[src/rtl/esc_pwm_out.sv]
// esc_pwm_out: 4-channel ESC servo-PWM generator with arm/disarm FSM.
// Define ESC_WATCHDOG_EN to add the command-loss watchdog.
module esc_pwm_out #(
   parameter int CLK_HZ     = 50_000_000,
   parameter int FRAME_US   = 2500,
   parameter int MIN_US     = 1000,
   parameter int MAX_US     = 2000,
   parameter int ARM_FRAMES = 200,
   parameter int WDT_FRAMES = 40
) (
   input  logic        clk,
   input  logic        rst,
   input  logic        arm,
   input  logic        cmd_valid,
   input  logic [15:0] m1,
   input  logic [15:0] m2,
   input  logic [15:0] m3,
   input  logic [15:0] m4,
   output logic [3:0]  pwm,
   output logic        frame_start,
   output logic        armed,
   output logic [3:0]  sat,
   output logic        wdt_trip
);

   localparam int DIV   = CLK_HZ / 1_000_000;
   localparam int RANGE = MAX_US - MIN_US;
   localparam int DW    = $clog2(DIV);
   localparam int UW    = $clog2(FRAME_US);
   localparam int AW    = $clog2(ARM_FRAMES + 1);

   localparam logic signed [15:0] RNG  = 16'(RANGE);
   localparam logic signed [15:0] ZERO = 16'sd0;
   localparam logic [DW-1:0] DIV_TOP = DW'(DIV - 1);
   localparam logic [DW-1:0] DIV_ONE = DW'(1);
   localparam logic [UW-1:0] US_TOP  = UW'(FRAME_US - 1);
   localparam logic [UW-1:0] US_ONE  = UW'(1);
   localparam logic [UW-1:0] US_MIN  = UW'(MIN_US);
   localparam logic [AW-1:0] ARM_TOP = AW'(ARM_FRAMES - 1);
   localparam logic [AW-1:0] ARM_ONE = AW'(1);

   typedef enum logic [1:0] {
      DISARMED,
      ARMING,
      ARMED
   } state_t;

   state_t state;
   state_t state_nx;

   logic [DW-1:0] div_cnt;
   logic [UW-1:0] us_cnt;
   logic [AW-1:0] arm_cnt;
   logic          tick;
   logic          bnd;
   logic          trip_now;

   logic signed [15:0] mv [4];
   logic [UW-1:0]      cv [4];
   logic [3:0]         sv;
   logic [UW-1:0]      shadow [4];
   logic [UW-1:0]      width [4];

   assign tick  = (div_cnt == DIV_TOP);
   assign bnd   = tick && (us_cnt == US_TOP);
   assign armed = (state == ARMED);

   always_comb begin
      mv[0] = m1;
      mv[1] = m2;
      mv[2] = m3;
      mv[3] = m4;
   end

   // Signed clamp into 0..RANGE; the flag marks any clipped channel.
   always_comb begin
      for (int i = 0; i < 4; i++) begin
         cv[i] = UW'(mv[i]);
         sv[i] = 1'b0;
         if (mv[i] < ZERO) begin
            cv[i] = '0;
            sv[i] = 1'b1;
         end else if (mv[i] > RNG) begin
            cv[i] = UW'(RNG);
            sv[i] = 1'b1;
         end
      end
   end

   always_ff @(posedge clk) begin
      if (rst) begin
         div_cnt     <= '0;
         us_cnt      <= US_TOP;
         frame_start <= 1'b0;
         pwm         <= '0;
         sat         <= '0;
         for (int i = 0; i < 4; i++) begin
            shadow[i] <= '0;
            width[i]  <= US_MIN;
         end
      end else begin
         div_cnt     <= tick ? '0 : div_cnt + DIV_ONE;
         frame_start <= bnd;
         if (tick)
            us_cnt <= (us_cnt == US_TOP) ? '0 : us_cnt + US_ONE;
         if (cmd_valid)
            sat <= sv;
         // Widths latch only at the frame boundary, so pulses never glitch.
         for (int i = 0; i < 4; i++) begin
            if (bnd)
               width[i] <= armed ? US_MIN + shadow[i] : US_MIN;
            if (cmd_valid)
               shadow[i] <= cv[i];
            pwm[i] <= (us_cnt < width[i]);
         end
      end
   end

   always_ff @(posedge clk) begin
      if (rst) begin
         state   <= DISARMED;
         arm_cnt <= '0;
      end else begin
         state <= state_nx;
         if (state != ARMING)
            arm_cnt <= '0;
         else if (bnd)
            arm_cnt <= arm_cnt + ARM_ONE;
      end
   end

   always_comb begin
      state_nx = state;
      unique case (state)
         DISARMED: begin
            if (arm && !wdt_trip)
               state_nx = ARMING;
         end
         ARMING: begin
            if (!arm)
               state_nx = DISARMED;
            else if (bnd && arm_cnt == ARM_TOP)
               state_nx = ARMED;
         end
         ARMED: begin
            if (!arm || trip_now)
               state_nx = DISARMED;
         end
         default: state_nx = DISARMED;
      endcase
   end

`ifdef ESC_WATCHDOG_EN
   localparam int WW = $clog2(WDT_FRAMES + 1);
   localparam logic [WW-1:0] WDT_TOP = WW'(WDT_FRAMES - 1);
   localparam logic [WW-1:0] WDT_ONE = WW'(1);

   logic [WW-1:0] wdt_cnt;

   assign trip_now = armed && bnd && !cmd_valid &&
                     (wdt_cnt == WDT_TOP);

   // Trip is sticky until arm is released, forcing a full re-arm.
   always_ff @(posedge clk) begin
      if (rst) begin
         wdt_cnt  <= '0;
         wdt_trip <= 1'b0;
      end else begin
         if (cmd_valid || !armed)
            wdt_cnt <= '0;
         else if (bnd)
            wdt_cnt <= wdt_cnt + WDT_ONE;
         if (!arm)
            wdt_trip <= 1'b0;
         else if (trip_now)
            wdt_trip <= 1'b1;
      end
   end
`else
   assign trip_now = 1'b0;
   assign wdt_trip = 1'b0;
`endif

endmodule
[config.mk]
export PLATFORM = ihp-sg13g2
export DESIGN_NAME = esc_pwm_out
export DESIGN_NICKNAME = d
export VERILOG_FILES = /design/src/rtl/esc_pwm_out.sv
export SDC_FILE = /design/constraint.sdc
export NUM_CORES = 1
export LEC_CHECK = 0
export BUFFER_PORTS_ARGS = -buffer_cell sg13g2_buf_2
export CORE_UTILIZATION = 35
export DETAILED_ROUTE_END_ITERATION = 10
export PLACE_DENSITY = 0.54
export SLEW_MARGIN = 15
export SYNTH_ARGS = -nofsm -noshare
export SYNTH_HDL_FRONTEND = slang
export SYNTH_SLANG_ARGS = --single-unit
[constraint.sdc]
create_clock -name clk -period 1.33 [get_ports clk]
set_input_delay 0.266 -clock clk [delete_from_list [all_inputs] [get_ports clk]]
set_output_delay 0.266 -clock clk [all_outputs]
set_load 0.005 [all_outputs]
* After elaboration in Yosys (flattened, before gate mapping)
Memories as Yosys holds them, arrays and structs flattened. Index checks and enable logic that the tools add are counted.
Cells by class: multiplexer cells 42, bitwise gates (word level) 8, add/subtract/negate cells 7, order comparisons 12, reductions and logical operators 6, eq/ne operators 9
Operators with widths (count):
- $mux W12 | 21
- $gt A16 B11 Y1 const B | 4
- $lt A16 B1 Y1 const B | 4
- $add A10 B12 Y12 const A | 4
- $lt A12 B12 Y1 | 4
- $mux W1 | 16
- $add A12 B1 Y12 const B | 1
- $eq A12 B12 Y1 const B | 1
- $add A8 B1 Y8 const B | 1
- $eq A8 B8 Y1 const B | 1
- $mux W2 | 4
- $or A1 B1 Y1 | 8
- $add A6 B1 Y6 const B | 1
- $eq A6 B6 Y1 const B | 1
- $pmux W2 S3 | 1
- $ne A2 B2 Y1 const B | 2
- $reduce_or A2 Y1 | 2
- $ne A3 B3 Y1 const B | 1
- $reduce_and A3 Y1 | 1
- $eq A2 B1 Y1 const B | 1
- $eq A2 B2 Y1 const B | 1
- $logic_and A1 B1 Y1 | 2
- $logic_not A2 Y1 | 1
- $ne A2 B1 Y1 const B | 1
Storage, ports and cells: word-level logic and storage cells 93, output and inout bits 11, input bits 68, memory bits (writable) 96, flip-flop bits (word level) 37, memories kept 2
Memories:
- shadow | words 4, bits a word 12, rd ports 4, clocked after memory_dff 0, wr ports 4, RTL line 61 | logic [UW-1:0] shadow [4];
- width | words 4, bits a word 12, rd ports 4, clocked after memory_dff 0, wr ports 4, RTL line 62 | logic [UW-1:0] width [4];

* Depth between registers and ports, before layout
Gate-level depths: netlist of the first run.
word-level depth 6, depth in mapped cells 10, mapped depth without buffers 5

* Least setup slack after synthesis of the first run
Ideal clock, no wire load.
kind flip-flop to flip-flop, start reg us_cnt[6], end mem width[0][10] in the netlist's numbering, period minus slack after synthesis 1260 ps, library setup time 126 ps, cell stages (with the launch flop) 11, setup slack 70 ps, required time 1204 ps, buffers on the path 5, arrival time 1134 ps, path through dfrbpq_1 -> buf_8 -> and3_2 -> and4_1 -> buf_8 -> and2_1 -> buf_8 -> buf_16 -> buf_4 -> nand3_1 -> a21oi_1
RTL lines:
- start, declared | RTL line 52 | logic [UW-1:0] us_cnt;
- start signal, assigned | RTL line 105 | us_cnt <= (us_cnt == US_TOP) ? '0 : us_cnt + US_ONE;
- end, declared | RTL line 62

==> reports/qor.yml, run 1 <==
top_level_ports: 79
grt_util_all_layers_pct: 7.08
setup_violations: 0
p_leak_uw: 1.38
critical_path_peak_fanout: 8
syn_area_per_cell_um2: 15.3
timing_hold_violations_final: 0
cpPeakStageDelay_ns: 0.18
number_of_max_fanout_violations_in_the_final_report: 1
fp.dieW_um: 231
synth.ff_latch_count: 133
postLayoutCoreUtil_pct: 44.7
post-synth-top-area-fraction_pct: 48.5
metal3_length_mm: 13.5
cts.sink_count: 133
tapCellCount: 0
final_period_minus_worst_setup_slack_ns: 1.23
layout-area-overhead-vs-synth_pct: 25.4
start_util_pct: 35.7
post_route_cells_drive_above_1_share_pct: 13.3
route.layer.metal2.wl_mm: 14.0
max_cap_viol_count: 0
worst_pin_slew_ns: 0.356
cp.buffers_inverters: 2
grt_pass1_vias: 6946
worstPathRequired_ns: 1.57
post-layout-total-power_uw: 10900
count_leader_synth: "sg13g2_dfrbpq_1"
grt_start_max_net_pins: 17
routed_wire_length_per_instance_um: 24.4
cp_top_family: "simple AND/OR/NAND/NOR gates"
ys_seq_area_share_pct: 48.5
max-slew-margin-rel_pct: 85.8
slew_viol_final: 0
ir_worst_vdd_uv: 18400
regToRegSetupSlack_ns: 0.10
cts_max_path_buffers: 3
hold_path.class: "input pin to flop"
route.detailed.drc: 0
synth_area_leaders: "sg13g2_dfrbpq_1, sg13g2_o21ai_1, sg13g2_nor3_1"
globalRoute.totalOverflow: 0
critPathLaunchType: "flop"
postSynth.topFlopCell: "sg13g2_dfrbpq_1"
avgViaCountPerCell: 5.62
standard_cell_rows: 51
ctsRootBufferMaster: "sg13g2_buf_8"
insertion_delay_ns: 0.38
initial_antenna_violation_count: 0
gp_weighted_congestion: 0.549
outcome: "complete, but fails checks"
cpMaxStageDelayCell: "sg13g2_dfrbpq_1"
cts_buffers: 49
num_vias: 6540
min_period_over_period_pct: 92.5
die_area_um2: 53300
cts_htree_levels: 5
netlist_instances: 878
cts_tree: "built"
finalClockSkew_ns: 0.0145
antenna_cells: 0
final_antenna_net_count: 0
core_area_um2: 37700
place.detailed.hpwl_mm: 22.2
cp-end-kind: "flop"
path_cells: "and3_2, and4_1, nand2_1, buf_4, buf_2, nor3_1, o21ai_1"
die-height_um: 231
finalNetCount: 1229
port-buffer-count: 77
fin_worst_hold_slack_ns: 0.0713
grt_first_pass_wirelength_mm: 44.0
synth-warning-count: 1
fmax_mhz: 813
metal4_length_um: 849
synth_top_area_cell: "sg13g2_dfrbpq_1"
cts.clk_slew.worst_paths_ns: 0.03
drt_wl_total_mm: 28.4
detail_route.first_pass.iterations: 6
dr.first_iter.drc_count: 286
synth_cell_type_count: 34
synthTopCellsByCount: "sg13g2_dfrbpq_1, sg13g2_o21ai_1, sg13g2_nor2_1"
rsz0062_at_grt: "true"
synthesis.area_um2: 13400
violations: "max-fanout violations"
power.density_cell_area_nw_per_um2: 646
worst_ep_arrival_time_ns: 1.47
cts-hold-fix-buffers: 0
path_class: "flop to flop"
==> logic make-up after synthesis <==
group / count (synthesis) / synth area share, %
AOI/OAI and AO/OA: 176 / 12.7
xor gates and xnor gates: 44 / 4.76
buffers and inverters: 111 / 6.45
DFF: 133 / 48.5
other: 2 / 0.108
and+or+nand+nor: 412 / 27.5
==> worst min-delay path, stage by stage <==
cell            delay, ns
sg13g2_buf_2         0.06
sg13g2_inv_1         0.03
sg13g2_o21ai_1       0.05
==> power breakdown <==
group | switching, uW | total, uW | internal, uW
Clock | 1500 | 5070 | 3570
Sequential | 38.3 | 5390 | 5350
Combinational | 241 | 404 | 163
==> through the flow <==
step | cell area (um^2) | cells | worst slack (ns) | TNS [ns]
final | 16800 | 1164 | 0.100 | 0
after global routing | 16800 | 1164 | -0.0192 | -0.0192
after CTS | 16800 | 1162 | 0.00480 | 0
after detailed placement | 15200 | 1107 | -0.0106 | -0.0158
after global placement | 15200 | 1107 | 0.0186 | 0
after floorplan | 14400 | 1010 | 0.0696 | 0
==> what timing repair did <==
item / CTS / global route
resized for setup: 3 / 8
setup buffers: 2 / 2
pin swaps: 1 / 0
endpoints found under the setup margin: 10 / 33
==> layout by cell type, fill, tap and decap left out, types with 4 or more instances in the layout <==
master,instances
sg13g2_a21o_1,5
sg13g2_a21oi_1,63
sg13g2_a221oi_1,12
sg13g2_a22oi_1,11
sg13g2_and2_1,14
sg13g2_and3_1,7
sg13g2_and4_1,7
sg13g2_buf_1,72
sg13g2_buf_16,16
sg13g2_buf_2,87
sg13g2_buf_4,5
sg13g2_buf_8,39
sg13g2_dfrbpq_1,133
sg13g2_inv_1,45
sg13g2_nand2_1,74
sg13g2_nand2b_1,50
sg13g2_nand3_1,40
sg13g2_nand3b_1,11
sg13g2_nand4_1,17
sg13g2_nor2_1,77
sg13g2_nor2b_1,23
sg13g2_nor3_1,64
sg13g2_nor4_1,9
sg13g2_o21ai_1,85
sg13g2_or3_1,4
sg13g2_or4_1,7
sg13g2_tiehi,133
sg13g2_xnor2_1,14
sg13g2_xor2_1,30
==> per-layer routing <==
layer,GRT usage (%),vias up,part of all wire [%]
Metal3,12.3,102,48
Metal1,-,3545,-
Metal2,15.9,2893,49
Metal4,0.520,0,3.0
Metal5,0,-,0
==> layout make-up <==
cell class / instances / area (um^2)
Tie cell: 134 / 973
Timing Repair Buffer: 170 / 1530
Fill cell: 2335 / 20800
Inverter: 41 / 225
Clock buffer: 49 / 1500
Clock inverter: 5 / 27.2
Sequential cell: 133 / 6520
Multi-Input combinational cell: 632 / 6060
==> registers in the layout, indices dropped and copies added (netlist names) <==
signal / flops
us_cnt: 12
frame_start: 1
pwm: 4
div_cnt: 6
state: 2
shadow: 48
arm_cnt: 8
width: 48
sat: 4
==> final timing paths <==
check                         startpoint                          end  cells after the start
max               us_cnt[7]$_SDFFE_PP1P_    width[3][7]$_SDFFCE_PN1P_                      7
min                                m4[2]   shadow[3][2]$_SDFFCE_PP0P_                      3
max reg2reg       us_cnt[7]$_SDFFE_PP1P_    width[3][7]$_SDFFCE_PN1P_                      7
min reg2reg  shadow[1][11]$_SDFFCE_PP0P_  shadow[1][11]$_SDFFCE_PP0P_                      1
No activity file was read; power rests on OpenSTA's default activity.
==> inputs of run 2 (changes only) <==
- CORE_UTILIZATION: 35 -> 54
- PLACE_DENSITY: 0.54 -> 0.78
==> run 2 against run 1 <==
Hold slack improved by 0.0090 ns. Critical path type unchanged. Total power decreased by 0.37%. The run still ends with max-fanout violations unresolved. Count of clock-buffer cells in the layout unchanged. First-iteration DRC count increased by 33%. Cell area about the same.
==> reports/qor.yml, run 2 (same netlist as run 1, synthesis figures left out) <==
worst_ep_arrival_time_ns: 1.55
cts_htree_levels: 5
layout.cells.most_common_list: "sg13g2_dfrbpq_1, sg13g2_tiehi, sg13g2_buf_2"
route.detailed.drc: 0
critPathLaunchType: "flop"
max_cap_viol_count: 0
grt_pass1_vias: 6805
cts.sink_count: 133
antenna_cells: 0
place.detailed.hpwl_mm: 20.8
p_seq_share_pct: 49.8
detailed_place.area_um2: 15200
slew_viol_final: 0
initial_antenna_violation_count: 0
grt_util_all_layers_pct: 10.0
tapCellCount: 0
dr.first_iter.drc_count: 379
path_class: "flop to flop"
worst_pin_slew_ns: 0.316
p_leak_uw: 0.571
final_period_minus_worst_setup_slack_ns: 1.31
hold_path.class: "input pin to flop"
worstPathRequired_ns: 1.57
top_level_ports: 79
port-buffer-count: 77
origin_of_the_critical_flop_to_flop_path: "us_cnt[1]$_SDFFE_PP1P_"
critical_path_peak_fanout: 7
power.switching_fraction_pct: 16.1
post-layout-total-power_uw: 10800
use_metal2_pct: 25.1
gp_weighted_congestion: 0.568
grt-busiest-layer: "Metal2"
finish.instance_area_um2: 16800
finalClockSkew_ns: 0.0105
timing_hold_violations_final: 0
power_frac_comb_pct: 3.8
setup.worst_path.end: "width[2][6]$_SDFFCE_PN1P_"
final_antenna_net_count: 0
grt_start_max_net_pins: 17
min_period_over_period_pct: 98.4
rsz0062_at_grt: "true"
cts.clk_slew.worst_paths_ns: 0.02
fmax_mhz: 764
biggest_registers_after_layout: "shadow x48, width x48, us_cnt x12"
globalRoute.totalOverflow: 0
ir_worst_vdd_uv: 8040
avgViaCountPerCell: 5.78
max-slew-margin-rel_pct: 87.4
r2r_end: "width[2][6]$_SDFFCE_PN1P_"
start_util_pct: 55.2
path_cells: "nand4_1, nor3_2, and2_2, buf_1, and4_1, o21ai_1"
finalNetCount: 1227
number_of_max_fanout_violations_in_the_final_report: 1
cpMaxStageDelayCell: "sg13g2_nor3_2"
power.density_cell_area_nw_per_um2: 644
grtUsagemetal4_pct: 0.240
num_vias: 6715
ctsRootBufferMaster: "sg13g2_buf_8"
p_int_uw: 9080
cts-hold-fix-buffers: 0
setup_violations: 0
timing.reg2reg.worst_path_depth: 6
drt_wl_total_mm: 27.5
post_route_cells_drive_above_1_share_pct: 13.9
cts_tree: "built"
insertion_delay_ns: 0.37
p_sw_uw: 1740
layout-area-overhead-vs-synth_pct: 25.3
die_area_um2: 37100
regToRegSetupSlack_ns: 0.02
worst_hold_path.num_cells: 3
standard_cell_rows: 41
fp.dieW_um: 193
outcome: "complete, but fails checks"
cts_max_path_buffers: 3
gr-usage-metal3_pct: 15.7
violations: "max-fanout violations"
fin_worst_hold_slack_ns: 0.0803
core_area_um2: 24300
detail_route.first_pass.iterations: 4
grt_first_pass_wirelength_mm: 43.0
cpPeakStageDelay_ns: 0.20
p_clk_share_pct: 46.4
cts_buffers: 49
cp-end-kind: "flop"
cp-startpoint: "us_cnt[1]$_SDFFE_PP1P_"
die-height_um: 193
worst_hold_start: "arm"
routed_wire_length_per_instance_um: 23.7
[run 2: layout make-up]
cell class	count	area [um^2]
multi-input combinational	632	6080
clock inverter	5	27.2
fill	1165	7500
inverter	41	229
sequential	133	6520
tie	134	973
timing repair buffer	168	1500
clock buffer	49	1500
[run 2: critical path: cells and delay by family, from the launching register on]
kind / cells / cell delay, ns
simple gates: 4 / 0.77
flops: 1 / 0.19
buf+inv: 1 / 0.16
compound gates: 1 / 0.06
[run 2: metrics by stage]
stage / utilization (%) / instances / setup WS, ns / setup TNS, ns
after detailed placement: 62.4 / 1104 / 0.00511 / 0
final: 69.2 / 1162 / 0.0211 / 0
after CTS: 68.7 / 1158 / 0.00850 / 0
after global routing: 69.2 / 1162 / -0.0511 / -0.531
after global placement: 62.4 / 1104 / 0.0464 / 0
after floorplan: - / 1010 / 0.0696 / 0
[run 2: layer usage]
metal   share of wire, %  vias up  wire length, um
Metal5             0.087        -               24
Metal4               4.3        4             1170
Metal1                 -     3546                -
Metal2                53     2977            14600
Metal3                43      188            11700
[run 2: timing repair]
item	4_1_cts	5_1_grt
endpoints found under the hold margin	0	0
pin swaps	0	4
setup endpoints to repair	7	43
setup buffers	0	4
resized for setup	3	15
[run 2: how the worst min path moves through the flow]
stage / endpoint / slack (ns)
3_5_place_dp: shadow[2][11]$_SDFFCE_PP0P_ / 0.28
4_1_cts: shadow[1][1]$_SDFFCE_PP0P_ / 0.06
6_report: state[0]$_SDFFE_PP0P_ / 0.08
5_1_grt: state[0]$_SDFFE_PP0P_ / 0.06
2_1_floorplan: shadow[0][0]$_SDFFCE_PP0P_ / 0.26
3_3_place_gp: shadow[1][11]$_SDFFCE_PP0P_ / 0.27
[run 2: power groups by stage]
stage	Clock, uW	Combinational, uW	Sequential (uW)
final	5030	406	5390
after global routing	5260	451	5390
after CTS	5070	392	5390
after detailed placement	0	387	5430
after global placement	0	379	5430
after floorplan	0	248	5410
==> inputs of run 3 (changes only) <==
- BUFFER_PORTS_ARGS: -buffer_cell sg13g2_buf_2 -> not set
- CORE_UTILIZATION: 54 -> 57
- CTS_CLUSTER_SIZE: not set -> 5
- DONT_BUFFER_PORTS: not set -> 1
- PLACE_DENSITY: 0.78 -> 0.85
==> run 3 against run 2 <==
The run still ends with max-fanout violations unresolved. Register-to-register slack barely moved. Final cell count fell by 5.3%. Die area fell by 4.3%. Total power fell by 0.17%. Clock power rose by 0.8%. Combinational power fell by 17%. First-iteration DRC count rose by 33%. Clock skew fell by 0.0013 ns. Core utilization rose by 1.9 points. Count of clock-buffer cells in the layout did not move.
==> reports/qor.yml, run 3 (same netlist as run 1, synthesis figures left out) <==
seq_area_um2: 6530
cpMaxStageDelayCell: "sg13g2_nand4_1"
ctsRootBufferMaster: "sg13g2_buf_8"
outcome: "complete, but fails checks"
min_period_over_period_pct: 99.0
worst_hold_path.num_cells: 2
num_vias: 6973
core_area_um2: 23200
fillers: 1009
p_seq_share_pct: 49.9
path_cells: "nand4_1, buf_1, nor4_2, nand4_1, and3_1, or3_1"
detail_route.first_pass.iterations: 4
p_leak_uw: 0.535
power.switching_fraction_pct: 16.2
timing_hold_violations_final: 0
power.density_cell_area_nw_per_um2: 657
start_util_pct: 58.0
routed_wire_length_per_instance_um: 26.3
cpPeakStageDelay_ns: 0.23
layout.cells.most_common_list: "sg13g2_tiehi, sg13g2_dfrbpq_1, sg13g2_o21ai_1"
grt_pass1_vias: 6649
worst_hold_path.endpoint: "shadow[2][8]$_SDFFCE_PP0P_"
grt_first_pass_wirelength_mm: 44.4
cp_top_family: "simple AND/OR/NAND/NOR gates"
final_antenna_net_count: 0
die-height_um: 188
biggest_registers_after_layout: "shadow x48, width x48, us_cnt x12"
route.detailed.drc: 0
cts_buffers: 49
r2r_end: "us_cnt[11]$_SDFFE_PP1P_"
worstPathRequired_ns: 1.58
dr.first_iter.drc_count: 504
post_route_cells_drive_above_1_share_pct: 7.55
power_frac_comb_pct: 3.1
regToRegSetupSlack_ns: 0.01
finalClockSkew_ns: 0.00928
max_cap_viol_count: 0
area_used_by_multi_input_combinational_logic_um2: 6060
worst_hold_start: "cmd_valid"
tapCellCount: 0
fp.dieW_um: 188
ir_worst_vdd_uv: 9430
fmax_mhz: 759
post-route-worst-setup-slack_ns: 0.0131
path_class: "flop to flop"
cts.clk_slew.worst_paths_ns: 0.02
grt_start_max_net_pins: 29
p_int_uw: 9060
gp_weighted_congestion: 0.574
globalRoute.totalOverflow: 0
cts_htree_levels: 5
initial_antenna_violation_count: 0
top_level_ports: 79
cts_max_path_buffers: 3
cts.sink_count: 133
insertion_delay_ns: 0.37
cp-end-kind: "flop"
layout-area-overhead-vs-synth_pct: 22.6
number_of_max_fanout_violations_in_the_final_report: 1
antenna_cells: 0
rsz0062_at_grt: "true"
port-buffer-count: 0
die_area_um2: 35500
critical_path_peak_fanout: 3
grt_util_all_layers_pct: 10.7
p_sw_uw: 1750
finish.instance_area_um2: 16500
worst_path_most_repeated_cell: "sg13g2_nand4_1"
layout.cells.most_common: "sg13g2_tiehi"
cp.buffers_inverters: 1
avgViaCountPerCell: 6.34
hold_path.class: "input pin to flop"
timing.reg2reg.worst_path_depth: 6
detailed_place.area_um2: 14400
fin_worst_hold_slack_ns: 0.0186
cts_tree: "built"
place.detailed.hpwl_mm: 19.3
place_ws_ns: 0.0233
violations: "max-fanout violations"
standard_cell_rows: 40
drt_wl_total_mm: 28.9
max-slew-margin-rel_pct: 85.3
worst_pin_slew_ns: 0.368
p_clk_share_pct: 46.9
critPathLaunchType: "flop"
slew_viol_final: 0
setup_violations: 0
worst_ep_arrival_time_ns: 1.56
finalNetCount: 1165
final_period_minus_worst_setup_slack_ns: 1.32
origin_of_the_critical_flop_to_flop_path: "div_cnt[5]$_SDFF_PP0_"
run 3: cell types whose count changed in the layout (fill, tap and decap cells not counted), sizes merged:
cell | before | now
dlygate4sd3 | 0 | 21
buf | 217 | 134
run 3: worst max-delay path by stage:
stage / startpoint / end / slack (ns) / cells past startpoint
global placement: div_cnt[5]$_SDFF_PP0_ / width[3][11]$_SDFFCE_PN0P_ / 0.08 / 6
floorplan: us_cnt[6]$_SDFFE_PP1P_ / width[0][10]$_SDFFCE_PN0P_ / 0.07 / 10
detailed placement: us_cnt[7]$_SDFFE_PP1P_ / state[1]$_SDFFE_PP0P_ / 0.02 / 7
CTS: us_cnt[7]$_SDFFE_PP1P_ / width[0][0]$_SDFFCE_PN0P_ / 0.0001 / 8
finish: div_cnt[5]$_SDFF_PP0_ / us_cnt[11]$_SDFFE_PP1P_ / 0.01 / 6
global route: div_cnt[4]$_SDFF_PP0_ / width[2][8]$_SDFFCE_PN1P_ / -0.07 / 7
run 3: timing repair:
item	4_1_cts	5_1_grt
pin swaps	0	9
setup endpoints to repair	1	50
setup buffers	1	7
hold buffers	20	1
gates resized for setup	0	20
hold endpoints to repair	45	1
run 3: metrics by stage:
stage                     cells  util [%]  TNS, ns  power, uW
final                      1100      71.1        0      10800
after global routing       1100      71.1    -1.24      11100
after CTS                  1082      70.1        0      10800
after detailed placement   1007      62.0        0       5680
after global placement     1007      62.0        0       5680
after floorplan            1010         -        0       5660
run 3: area by class of cell:
cell class / instances / share of cell area, %
multi-input cells: 632 / 36.8
tie cells: 134 / 5.91
clock inverters: 5 / 0.165
clock buffers: 49 / 9.14
flip-flops and latches: 133 / 39.6
inverters: 41 / 1.37
repair buffers: 106 / 6.94
run 3: power groups by stage:
stage	Sequential, uW	Combinational (uW)	Clock [uW]
after global routing	5400	377	5310
after global placement	5430	244	0
after floorplan	5410	248	0
final	5400	338	5070
after detailed placement	5430	250	0
after CTS	5400	309	5090
run 3: routing by layer:
| layer | track usage, % | vias up | routed length [um] |
|---|---|---|---|
| Metal1 | - | 3427 | - |
| Metal2 | 27.9 | 3214 | 14700 |
| Metal3 | 15.9 | 322 | 12100 |
| Metal4 | 0.540 | 10 | 2030 |
| Metal5 | 0 | - | 77 |
